## src/rtl/mux8_3to1_arb.sv

```systemverilog
// Three-source round-robin merge into a single registered output slot.
// The slot reloads in the same cycle it drains, so a continuous stream moves one word per cycle.
module mux8_3to1_arb #(
  parameter int WIDTH = 8
) (
  input  logic             CLK,
  input  logic             RST_N,
  input  logic [WIDTH-1:0] I1,
  input  logic [WIDTH-1:0] I2,
  input  logic [WIDTH-1:0] I3,
  input  logic             V1,
  input  logic             V2,
  input  logic             V3,
  output logic             A1,
  output logic             A2,
  output logic             A3,
  output logic [WIDTH-1:0] Q,
  output logic [1:0]       S,
  output logic             QV,
  input  logic             QR,
  output logic             dbg_full,
  output logic [1:0]       dbg_last
);

  // Handshake: a source raises Vn and holds In until An pulses; An is a
  // combinational one-cycle accept and In is captured on that same edge.
  // Downstream takes Q/S on any edge where QV and QR are both high.

  typedef enum logic {EMPTY = 1'b0, FULL = 1'b1} state_t;

  localparam logic [1:0] CODE_NONE = 2'b00;
  localparam logic [1:0] CODE_CH1  = 2'b01;
  localparam logic [1:0] CODE_CH2  = 2'b10;
  localparam logic [1:0] CODE_CH3  = 2'b11;

  state_t           state_q;
  state_t           state_d;
  logic [1:0]       last_q;
  logic [1:0]       s_q;
  logic [WIDTH-1:0] q_q;
  logic [1:0]       grant;
  logic [WIDTH-1:0] grant_data;
  logic             ld;
  logic             take;

  assign ld   = (state_q == EMPTY) || QR;
  assign take = ld && RST_N && (grant != CODE_NONE);

  // Search starts at the channel after the last one served; 00 behaves like ch3.
  always_comb begin
    grant = CODE_NONE;
    case (last_q)
      CODE_CH1: begin
        if (V2)      grant = CODE_CH2;
        else if (V3) grant = CODE_CH3;
        else if (V1) grant = CODE_CH1;
      end
      CODE_CH2: begin
        if (V3)      grant = CODE_CH3;
        else if (V1) grant = CODE_CH1;
        else if (V2) grant = CODE_CH2;
      end
      default: begin
        if (V1)      grant = CODE_CH1;
        else if (V2) grant = CODE_CH2;
        else if (V3) grant = CODE_CH3;
      end
    endcase
  end

  always_comb begin
    grant_data = I1;
    case (grant)
      CODE_CH2: grant_data = I2;
      CODE_CH3: grant_data = I3;
      default:  grant_data = I1;
    endcase
  end

  always_ff @(posedge CLK) begin
    if (!RST_N) begin
      state_q <= EMPTY;
    end else begin
      state_q <= state_d;
    end
  end

  always_comb begin
    state_d = state_q;
    if (ld) begin
      state_d = take ? FULL : EMPTY;
    end
  end

  always_comb begin
    A1       = take && (grant == CODE_CH1);
    A2       = take && (grant == CODE_CH2);
    A3       = take && (grant == CODE_CH3);
    QV       = (state_q == FULL);
    dbg_full = (state_q == FULL);
  end

  // Q keeps its last word when the slot empties; only S is cleared.
  always_ff @(posedge CLK) begin
    if (!RST_N) begin
      q_q    <= '0;
      s_q    <= CODE_NONE;
      last_q <= CODE_NONE;
    end else if (ld) begin
      if (take) begin
        q_q    <= grant_data;
        s_q    <= grant;
        last_q <= grant;
      end else begin
        s_q <= CODE_NONE;
      end
    end
  end

  assign Q        = q_q;
  assign S        = s_q;
  assign dbg_last = last_q;

endmodule

```

## config.mk

```make
export PLATFORM = asap7
export DESIGN_NAME = mux8_3to1_arb
export DESIGN_NICKNAME = d
export VERILOG_FILES = /design/src/rtl/mux8_3to1_arb.sv
export SDC_FILE = /design/constraint.sdc
export NUM_CORES = 1
export LEC_CHECK = 0
export ABC_AREA = 1
export BUFFER_PORTS_ARGS = -buffer_cell BUFx2_ASAP7_75t_R
export CORE_MARGIN = 1.5
export CORE_UTILIZATION = 40
export CORNER = BC
export CTS_BUF_LIST = BUFx16f_ASAP7_75t_R
export CTS_CLUSTER_SIZE = 10
export DETAILED_ROUTE_END_ITERATION = 8
export GPL_TIMING_DRIVEN = 1
export PLACE_DENSITY = 0.68
export SETUP_SLACK_MARGIN = 40.0
export SYNTH_ARGS = -nofsm -noshare
export SYNTH_HDL_FRONTEND = slang
export SYNTH_SLANG_ARGS = --single-unit
```

## constraint.sdc

```tcl
# times in ps, capacitances in fF
create_clock -name CLK -period 225 [get_ports CLK]
set_input_delay 45 -clock CLK [delete_from_list [all_inputs] [get_ports CLK]]
set_output_delay 45 -clock CLK [all_outputs]
set_load 1 [all_outputs]
```

==> results by group, run 1 <==
Synthesis
  – Post-Syn Nets: between 150 and 200
  – Post-synthesis sequential area ratio: about a quarter
  – Synth cell types: 18
  – Syn_area_per_cell: between 0.1 and 0.15 um^2
  – Netlist Area Pre-Place: between 15 and 20 um^2
  – Ys Warns: 1
  – Gate Count Post-Synth: 134
  – Seq cells post-synth: 13

Setup path
  – Origin of the worst setup path: dbg_last[0]
  – Crit start category: flop
  – Crit path to: A1
  – Slowest CP cell: DFFHQNx2
  – Critical path endpoint category: output port
  – R2r setup slk: ~26 ps
  – WS Path Type: flop to output port
  – CP Max Fanout: 5
  – Arrival time at the worst endpoint: 172 ps
  – CP Data Required Time: 180 ps
  – Worst r2r dst: Q[4]
  – Worst path cell trace: INVx6 -> AOI21x1 -> AOI21x1 -> NOR2x2 -> AND2x2 -> BUFx3
  – FF-to-FF Start: dbg_last[0]
  – Slowest stage delay, CP: just under 60 ps
  – Top cell by count, worst path: AOI21x1
  – FF-to-FF path depth: 10

Timing
  – Worst-margin pin slew: roughly 66 ps
  – Slew margin rel.: 79.5%
  – Setup violations, final: 0
  – Fmax: around 4600 MHz
  – Crit share post-route: between 90% and 100%
  – Setup TNS: 0 ps
  – Final min period: between 200 and 250 ps
  – Final count of hold timing violations: 0
  – Clock Skew: a little over 0.9 ps
  – RSZ-0062 raised after global routing: true
  – Final setup margin: ~7.7 ps
  – Max Slew Vio Count: 0

Floorplan
  – FP Rows: 22
  – Initial Utilization: approximately two fifths
  – Core box area: 36.6 um^2
  – Die Ht: 9.18 um
  – I/O Pins: between 40 and 50
  – Die W: about 9.2 um
  – Die ar.: between 80 and 90 um^2

Clock network
  – Cts hold-fix bufs: 0
  – Clock root cell: BUFx16f
  – CTS Sinks: 13
  – Reg clk slew, reported paths: roughly 6.7 ps
  – CTS Buf Count: 3
  – Clock latency on the worst-skew pair: ~27 ps
  – Clock tree buffer depth: 2
  – H-tree level count: 1
  – CTS tree: built

Layout
  – Final #Nets: between 200 and 250
  – Most common cell after layout, fill and taps aside: BUFx2
  – Ant. Diodes: 0
  – Commonest non-fill, non-tap cells in the layout: BUFx2, INVx1, OAI21x1, BUFx3, NAND2x1
  – Share of cells above drive strength 1: a little under half
  – Synthesis-to-finish area growth: 51.7%
  – FILL cells: around 200

Worst hold path
  – Hold path start: RST_N
  – Worst hold stages: 2
  – Hold crit path type: input port to flop

Place
  – Dpl ws: around 25 ps
  – PortBufs: 46
  – Final HPWL DP: 292 um
  – Placer Congestion: about 0.5

Status
  – Status: finished clean

GRT
  – Vias in the first global route: approximately 1300
  – Largest net degree at the start of global routing: 9
  – Gr ovfl total: 0
  – First-pass GRT wire length: about 590 um
  – GRT Total Usage: ~5.3%

Drt
  – Drt first pass iters: 2
  – WL final: around 370 um
  – WL/cell: about 1.5 um
  – Post-route DRC violation count: 0
  – DR vias/cell: 5.33
  – Number of DRC markers in iteration 0: 12
  – ANT nets after route: 0
  – Vias post-DR: roughly 1300

Power and ir drop
  – Peak supply drop: about 6.5 mV
  – Pwr Density: around 21000 nW/um^2
  – Leakage: between 10 and 15 nW

Flow run
  – Max_cap viols: 0
[how the worst min path moves through the flow]
stage	slack [ps]	to
after floorplan	45	Q[0]
after global placement	45	S[1]
after detailed placement	45	S[0]
after CTS	40	QV
after global routing	40	QV
final	40	QV
[metal layers]
metal	vias to the layer above	wire [um]	share of wire, %	global-route usage [%]
M5	0	15	4.1	1.48
M3	77	171	47	10.3
M1	531	-	-	-
M6	0	0	0	0
M2	665	134	37	11.0
M4	18	44	12	3.19
M7	-	0	0	0
[synth_stat cells]
cell type	n	share of area [%]
AOI21x1	15	11
DFFHQNx1	13	25
BUFx6f	4	3.8
INVx1	26	7.4
NAND3x1	8	8.4
INVx6	1	0.76
AND3x1	1	0.57
NOR2x1	8	4.6
INVx2	7	2.7
BUFx2	1	0.48
AND2x2	2	1.1
AO21x1	6	3.4
NAND3x2	1	1.9
NAND2x1	17	9.7
OAI21x1	19	15
INVx8	1	0.95
INVx3	1	0.48
NOR2x2	3	2.9
[state kept, by name, indices dropped and copies added (netlist names)]
signal	cells
dbg_last	2
S	2
Q	8
QV	1
[final cells by class]
cell class	count	area [um^2]	share of cell area (%)
Clock buffer	3	0.962	4.15
Clock inverter	1	0.0437	0.189
Inverter	36	1.88	8.11
Multi-Input combinational cell	80	9.87	42.6
Sequential cell	13	3.82	16.5
Tap cell	44	1.28	5.53
Timing Repair Buffer	65	5.32	23.0
[critical path, delay by kind of cell, from the launching register on]
| kind | cells | cell delay, ps |
|---|---|---|
| buf+inv | 2 | 24 |
| flops | 1 | 58 |
| simple gates | 2 | 27 |
| compound gates | 2 | 35 |
[stage by stage]
stage / instance area, um^2 / power, mW / utilization (%) / instances / hold slack, ps
after global routing: 23.2 / 0.499 / 63.4 / 242 / 39.8
after CTS: 22.5 / 0.474 / 61.5 / 237 / 39.9
after detailed placement: 19.8 / 0.284 / 54.1 / 225 / 45.3
after global placement: 19.8 / 0.283 / 54.1 / 225 / 45.0
after floorplan: 15.3 / 0.246 / - / 134 / 44.9
final: 23.2 / 0.485 / 63.4 / 242 / 40.2
[where the power goes]
part / internal [mW] / switching, mW / total, mW
logic: 0.0890 / 0.111 / 0.200
registers: 0.108 / 0.0152 / 0.123
clock network: 0.122 / 0.0395 / 0.162
total: 0.319 / 0.165 / 0.485
[cells by family after synthesis]
family,synth area share (%)
simple gates,29.2
buf+inv,16.6
flops,24.8
compound gates,29.4
[timing repair]
item	CTS	global route
setup buffers	8	5
gates resized for setup	12	6
gates cloned	0	0
pin swaps	15	11
endpoints found under the setup margin	11	11
No activity file was read; power rests on OpenSTA's default activity.
==> run 2: changes to the inputs <==
--- a/config.mk
+++ b/config.mk
@@ -14,7 +14,7 @@
 export CTS_CLUSTER_SIZE = 10
 export DETAILED_ROUTE_END_ITERATION = 8
 export GPL_TIMING_DRIVEN = 1
-export PLACE_DENSITY = 0.68
+export PLACE_DENSITY = 0.79
 export SETUP_SLACK_MARGIN = 40.0
 export SYNTH_ARGS = -nofsm -noshare
 export SYNTH_HDL_FRONTEND = slang
==> run 2 against run 1 <==
Against the previous run:
- die area unchanged
- utilization decreased by 3.7 points
- count of clock-buffer cells in the layout unchanged
- global-route usage decreased by 0.33 points
- routed wire length decreased by 7.4%
- setup slack improved by 3.9 ps
- combinational power decreased by 12%
- fmax increased by 1.8%
- highest routed layer unchanged
- clock skew increased by 0.28 ps
- total power decreased by 4.7%
- cell area decreased by 5.8%
- critical path type unchanged
==> results by group, run 2 (same netlist as run 1, synthesis figures left out) <==
Status
  – Status: finished clean

Clock network
  – Clock root cell: BUFx16f
  – Clock latency on the worst-skew pair: 27 ps (about the same)
  – CTS Buf Count: 3 (unchanged)
  – CTS tree: built
  – H-tree level count: 1 (unchanged)
  – Cts hold-fix bufs: 0 (unchanged)
  – CTS Sinks: 13 (unchanged)
  – Reg clk slew, reported paths: 7 ps (about the same)
  – Clock tree buffer depth: 2 (unchanged)

Power and ir drop
  – Net Sw Frac: 33.1% (-0.97 points)
  – Leakage: 12.7 nW (-8.0%)
  – Combinational power share: 38.3% (-2.9 points)
  – Clock power frac: 35.0% (+1.6 points)
  – Total power: 0.462 mW (-4.7%)
  – Sequential share of power: 26.6% (+1.2 points)
  – NetSw: 0.153 mW (-7.4%)
  – P_int: 0.309 mW (-3.3%)
  – Peak supply drop: 7.43 mV (+15%)
  – Pwr Density: 21100 nW/um^2 (+1.1%)

Setup path
  – WS Path Type: flop to output port
  – R2r setup slk: 33 ps (+6 ps)
  – CP Max Fanout: 5 (unchanged)
  – FF-to-FF path depth: 8 (-2)
  – Crit start category: flop
  – Arrival time at the worst endpoint: 168 ps (-4 ps)
  – CP Data Required Time: 180 ps (about the same)
  – FF-to-FF Start: dbg_last[0]
  – Critical path endpoint category: output port
  – Worst r2r dst: Q[0]
  – Origin of the worst setup path: dbg_last[0]

Worst hold path
  – Hold Crit Endpoint: QV
  – Hold path start: RST_N
  – Worst hold stages: 2 (unchanged)
  – Hold crit path type: input port to flop

Layout
  – Most common cell after layout, fill and taps aside: BUFx2
  – Share of cells above drive strength 1: 42.6% (-4.4 points)
  – Synthesis-to-finish area growth: 42.9%
  – Ant. Diodes: 0 (unchanged)
  – Final #Nets: 226 (-1.3%)
  – Commonest non-fill, non-tap cells in the layout: BUFx2, INVx1, OAI21x1
  – Max FFs per register: 8 (unchanged)

GRT
  – First-pass GRT wire length: 553 um (-6.4%)
  – Largest net degree at the start of global routing: 9 (unchanged)
  – GRT Total Usage: 5.00% (-0.33 points)
  – Vias in the first global route: 1196 (-9.0%)
  – Gr ovfl total: 0 (unchanged)

Timing
  – Max Slew Vio Count: 0 (unchanged)
  – Final setup margin: 11.6 ps (+3.89 ps)
  – Final count of hold timing violations: 0 (unchanged)
  – Fmax: 4690 MHz (+1.8%)
  – Clock Skew: 1.20 ps (+0.284 ps)
  – Setup TNS: 0 ps (unchanged)
  – Crit share post-route: 94.9% (-1.7 points)
  – Slew margin rel.: 79.1% (-0.40 points)
  – Worst-margin pin slew: 66.9 ps (+1.27 ps)
  – Final min period: 213 ps (-3.89 ps)
  – Setup violations, final: 0 (unchanged)
  – RSZ-0062 raised after global routing: true

Floorplan
  – Core box area: 36.6 um^2 (unchanged)
  – Die W: 9.18 um (unchanged)
  – Initial Utilization: 41.8% (unchanged)
  – Die Ht: 9.18 um (unchanged)
  – FP Rows: 22 (unchanged)
  – I/O Pins: 47 (unchanged)
  – Die ar.: 84.3 um^2 (unchanged)

Place
  – Dpl ws: 26.2 ps (+1.07 ps)
  – Placer Congestion: 0.501 (+0.26%)
  – Final HPWL DP: 283 um (-3.1%)
  – PortBufs: 46 (unchanged)

Drt
  – Vias post-DR: 1196 (-7.4%)
  – WL final: 339 um (-7.4%)
  – ANT nets after route: 0 (unchanged)
  – Post-route DRC violation count: 0 (unchanged)
  – Number of DRC markers in iteration 0: 2 (-10)
  – DR vias/cell: 5.00 (-6.2%)
  – Drt first pass iters: 2 (unchanged)
  – WL/cell: 1.42 um (-6.2%)

Flow run
  – Max_cap viols: 0 (unchanged)
==> run 2: cell count changes in the layout (fill, tap and decap cells not counted), sizes merged <==
| cell | before | now |
|---|---|---|
| BUF | 68 | 65 |
==> run 2: per-layer routing <==
layer | track usage [%] | up-vias | routed length, um
M6 | 0 | 0 | 0
M1 | - | 531 | -
M7 | 0 | - | 0
M5 | 1.43 | 0 | 13
M4 | 4.38 | 15 | 51
M2 | 9.97 | 580 | 131
M3 | 8.81 | 70 | 144
==> run 2: worst max-delay path by stage <==
stage,to,slack (ps),cells after the start
after CTS,A1,11,6
after floorplan,A3,42,6
after detailed placement,A3,26,6
after global routing,A1,6,6
after global placement,A3,28,6
final,A1,12,6
==> run 2: layout make-up <==
cell class	count	area, um^2
fillers	204	14.7
multi-input cells	80	8.95
repair buffers	62	4.90
flip-flops and latches	13	3.82
inverters	36	1.88
well taps	44	1.28
clock buffers	3	0.962
clock inverters	1	0.0437
==> run 2: worst max-delay path, cell delays in order (launching register included) <==
cell and delay, ps:
DFFHQNx2 58, INVx6 11, AOI21x1 11, AOI21x1 21
NOR2x2 10, AND2x2 17, BUFx3 12
==> run 2: per-stage QoR <==
stage	cells	hold slack, ps	instance area (um^2)	util, %
floorplan	134	44.9	15.3	-
global placement	225	44.8	19.8	54.1
detailed placement	225	45.0	19.8	54.1
CTS	236	39.2	21.6	59.0
global route	239	39.5	21.8	59.7
finish	239	40.1	21.8	59.7
==> run 2: what timing repair did <==
item,CTS,global route
resized for setup,8,0
gates cloned,0,0
setup endpoints to repair,11,11
pin swaps,11,5
setup buffers,7,3
hold endpoints to repair,0,0
==> run 2: power by group through the flow <==
stage | Combinational (mW) | Sequential [mW] | Clock, mW
CTS | 0.173 | 0.123 | 0.163
floorplan | 0.130 | 0.116 | 0
detailed placement | 0.160 | 0.125 | 0
finish | 0.177 | 0.123 | 0.162
global placement | 0.159 | 0.124 | 0
global route | 0.186 | 0.124 | 0.166
==> run 3: changes to the inputs <==
==> constraint.sdc (replaced) <==
# times in ps, capacitances in fF
create_clock -name CLK -period 225 [get_ports CLK]
set_input_delay 45 -clock CLK [delete_from_list [all_inputs] [get_ports CLK]]
set_output_delay 45 -clock CLK [all_outputs]
set_load 5 [all_outputs]
==> run 3 against run 2 <==
Against the previous run:
- cell area is 3.9% higher
- fmax is 1.2% lower
- setup slack got worse by 2.5 ps
- critical endpoint unchanged
- cell count is the same
- die area is the same
- flip-flop and latch count stayed put
- largest power group unchanged
- clock skew is 0.19 ps lower
==> results by group, run 3 (same netlist as run 1, synthesis figures left out) <==
Setup path
  – WS Path Type: flop to output port
  – Arrival time at the worst endpoint: 171 ps (+3 ps)
  – CP Max Fanout: 5 (unchanged)
  – Crit start category: flop
  – CP Data Required Time: 180 ps (about the same)
  – Critical path endpoint category: output port

Timing
  – Setup TNS: 0 ps (unchanged)
  – Clock Skew: 1.02 ps (-0.185 ps)
  – Max Slew Vio Count: 0 (unchanged)
  – RSZ-0062 raised after global routing: true
  – Crit share post-route: 96.0% (+1.1 points)
  – Worst-margin pin slew: 63.6 ps (-3.38 ps)
  – Setup violations, final: 0 (unchanged)
  – Fmax: 4630 MHz (-1.2%)
  – Final count of hold timing violations: 0 (unchanged)
  – WHS: 39.7 ps (-0.461 ps)
  – Slew margin rel.: 80.1% (+1.1 points)
  – Final min period: 216 ps (+2.51 ps)

GRT
  – First-pass GRT wire length: 540 um (-2.4%)
  – Vias in the first global route: 1238 (+3.5%)
  – Gr ovfl total: 0 (unchanged)
  – GRT Total Usage: 4.97% (-0.025 points)
  – Largest net degree at the start of global routing: 9 (unchanged)

Layout
  – Ant. Diodes: 0 (unchanged)
  – Final #Nets: 226 (unchanged)
  – Share of cells above drive strength 1: 48.2% (+5.6 points)
  – Most common cell after layout, fill and taps aside: BUFx2
  – Max FFs per register: 8 (unchanged)
  – Commonest non-fill, non-tap cells in the layout: BUFx2, INVx1, OAI21x1
  – FILL cells: 189 (-7.4%)
  – Synthesis-to-finish area growth: 48.6%

Worst hold path
  – Hold crit path type: input port to flop

Floorplan
  – Die Ht: 9.18 um (unchanged)
  – Die W: 9.18 um (unchanged)
  – Die ar.: 84.3 um^2 (unchanged)
  – I/O Pins: 47 (unchanged)
  – Core box area: 36.6 um^2 (unchanged)
  – Initial Utilization: 41.8% (unchanged)
  – FP Rows: 22 (unchanged)

Power and ir drop
  – Clock power frac: 32.6% (-2.4 points)
  – Net Sw Frac: 36.7% (+3.6 points)
  – Peak supply drop: 7.11 mV (-4.3%)
  – NetSw: 0.184 mW (+20%)
  – Combinational power share: 42.8% (+4.5 points)
  – Pwr Density: 22100 nW/um^2 (+4.5%)
  – Total power: 0.501 mW (+8.6%)
  – P_int: 0.317 mW (+2.8%)
  – Sequential share of power: 24.6% (-2.0 points)
  – Leakage: 13.7 nW (+8.0%)

Drt
  – DR vias/cell: 5.02 (+0.33%)
  – WL final: 329 um (-2.9%)
  – WL/cell: 1.38 um (-2.9%)
  – Number of DRC markers in iteration 0: 16 (+14)
  – Vias post-DR: 1200 (+0.33%)
  – Post-route DRC violation count: 0 (unchanged)
  – ANT nets after route: 0 (unchanged)
  – Drt first pass iters: 3 (+1)

Clock network
  – Cts hold-fix bufs: 0 (unchanged)
  – CTS Buf Count: 3 (unchanged)
  – Clock tree buffer depth: 2 (unchanged)
  – Reg clk slew, reported paths: 7 ps (about the same)
  – CTS Sinks: 13 (unchanged)
  – CTS tree: built
  – Clock root cell: BUFx16f
  – Clock latency on the worst-skew pair: 27 ps (about the same)
  – H-tree level count: 1 (unchanged)

Place
  – Final HPWL DP: 274 um (-3.2%)
  – PortBufs: 46 (unchanged)
  – Placer Congestion: 0.499 (-0.36%)

Status
  – Status: finished clean

Flow run
  – Max_cap viols: 0 (unchanged)
-- run 3: cell count changes in the layout (fill, tap and decap cells not counted) --
cell,before,now
AND2x2,2,1
AND2x4,0,1
AND3x1,1,0
AND3x2,0,1
BUFx2,44,43
BUFx3,15,12
BUFx6f,1,5
INVx1,27,26
INVx2,7,8
NAND2x1,17,9
NAND2x2,0,8
NOR2x1,8,7
NOR2x2,3,4
-- run 3: final cells by class --
class	instances	area [um^2]	share of cell area, %
Multi-Input combinational cell	80	9.55	42.1
Timing Repair Buffer	62	5.15	22.7
Sequential cell	13	3.82	16.8
Inverter	36	1.90	8.35
Tap cell	44	1.28	5.65
Clock buffer	3	0.962	4.24
Clock inverter	1	0.0437	0.193
-- run 3: path summary, 6_finish.rpt --
check	from	endpoint	slack, ps	cells past startpoint
worst min register to register	S[0]	S[0]	45	2
worst min-delay path	RST_N	dbg_last[0]	40	2
worst max-delay path	dbg_last[0]	A1	9	6
worst max register to register	dbg_last[0]	Q[4]	21	11
-- run 3: power by group through the flow --
| stage | clock network (mW) | registers (mW) | logic (mW) |
|---|---|---|---|
| 6_report | 0.163 | 0.124 | 0.214 |
| 3_3_place_gp | 0 | 0.124 | 0.185 |
| 4_1_cts | 0.164 | 0.123 | 0.210 |
| 2_1_floorplan | 0 | 0.116 | 0.157 |
| 5_1_grt | 0.167 | 0.124 | 0.224 |
| 3_5_place_dp | 0 | 0.125 | 0.186 |
-- run 3: repair_timing --
item | in CTS | in global routing
setup endpoints to repair | 12 | 12
pin swaps | 16 | 4
setup buffers | 9 | 1
gates resized for setup | 19 | 5
-- run 3: routing by layer --
| layer | track usage [%] | routed length [um] | up-vias | part of all wire (%) |
|---|---|---|---|---|
| M3 | 8.95 | 145 | 64 | 44 |
| M7 | 0 | 0 | - | 0 |
| M6 | 0 | 0 | 0 | 0 |
| M5 | 1.58 | 12 | 0 | 3.6 |
| M2 | 9.39 | 122 | 590 | 37 |
| M4 | 4.57 | 49 | 15 | 15 |
| M1 | - | - | 531 | - |
-- run 3: stage by stage --
stage               area, um^2  std cells  setup WS, ps  utilization [%]
finish                    22.7        239          9.05             62.1
CTS                       22.4        238          9.33             61.1
floorplan                 15.5        134          38.6                -
global placement          20.0        225          14.7             54.7
detailed placement        20.0        225          14.3             54.7
global route              22.7        239          3.68             62.1
-- run 3: worst max-delay path, cell delays in order, from the launching register on --
cell and delay, ps:
DFFHQNx2 57, INVx6 11, AOI21x1 11, AOI21x1 22, NOR2x2 11, AND2x4 15
BUFx6f 13
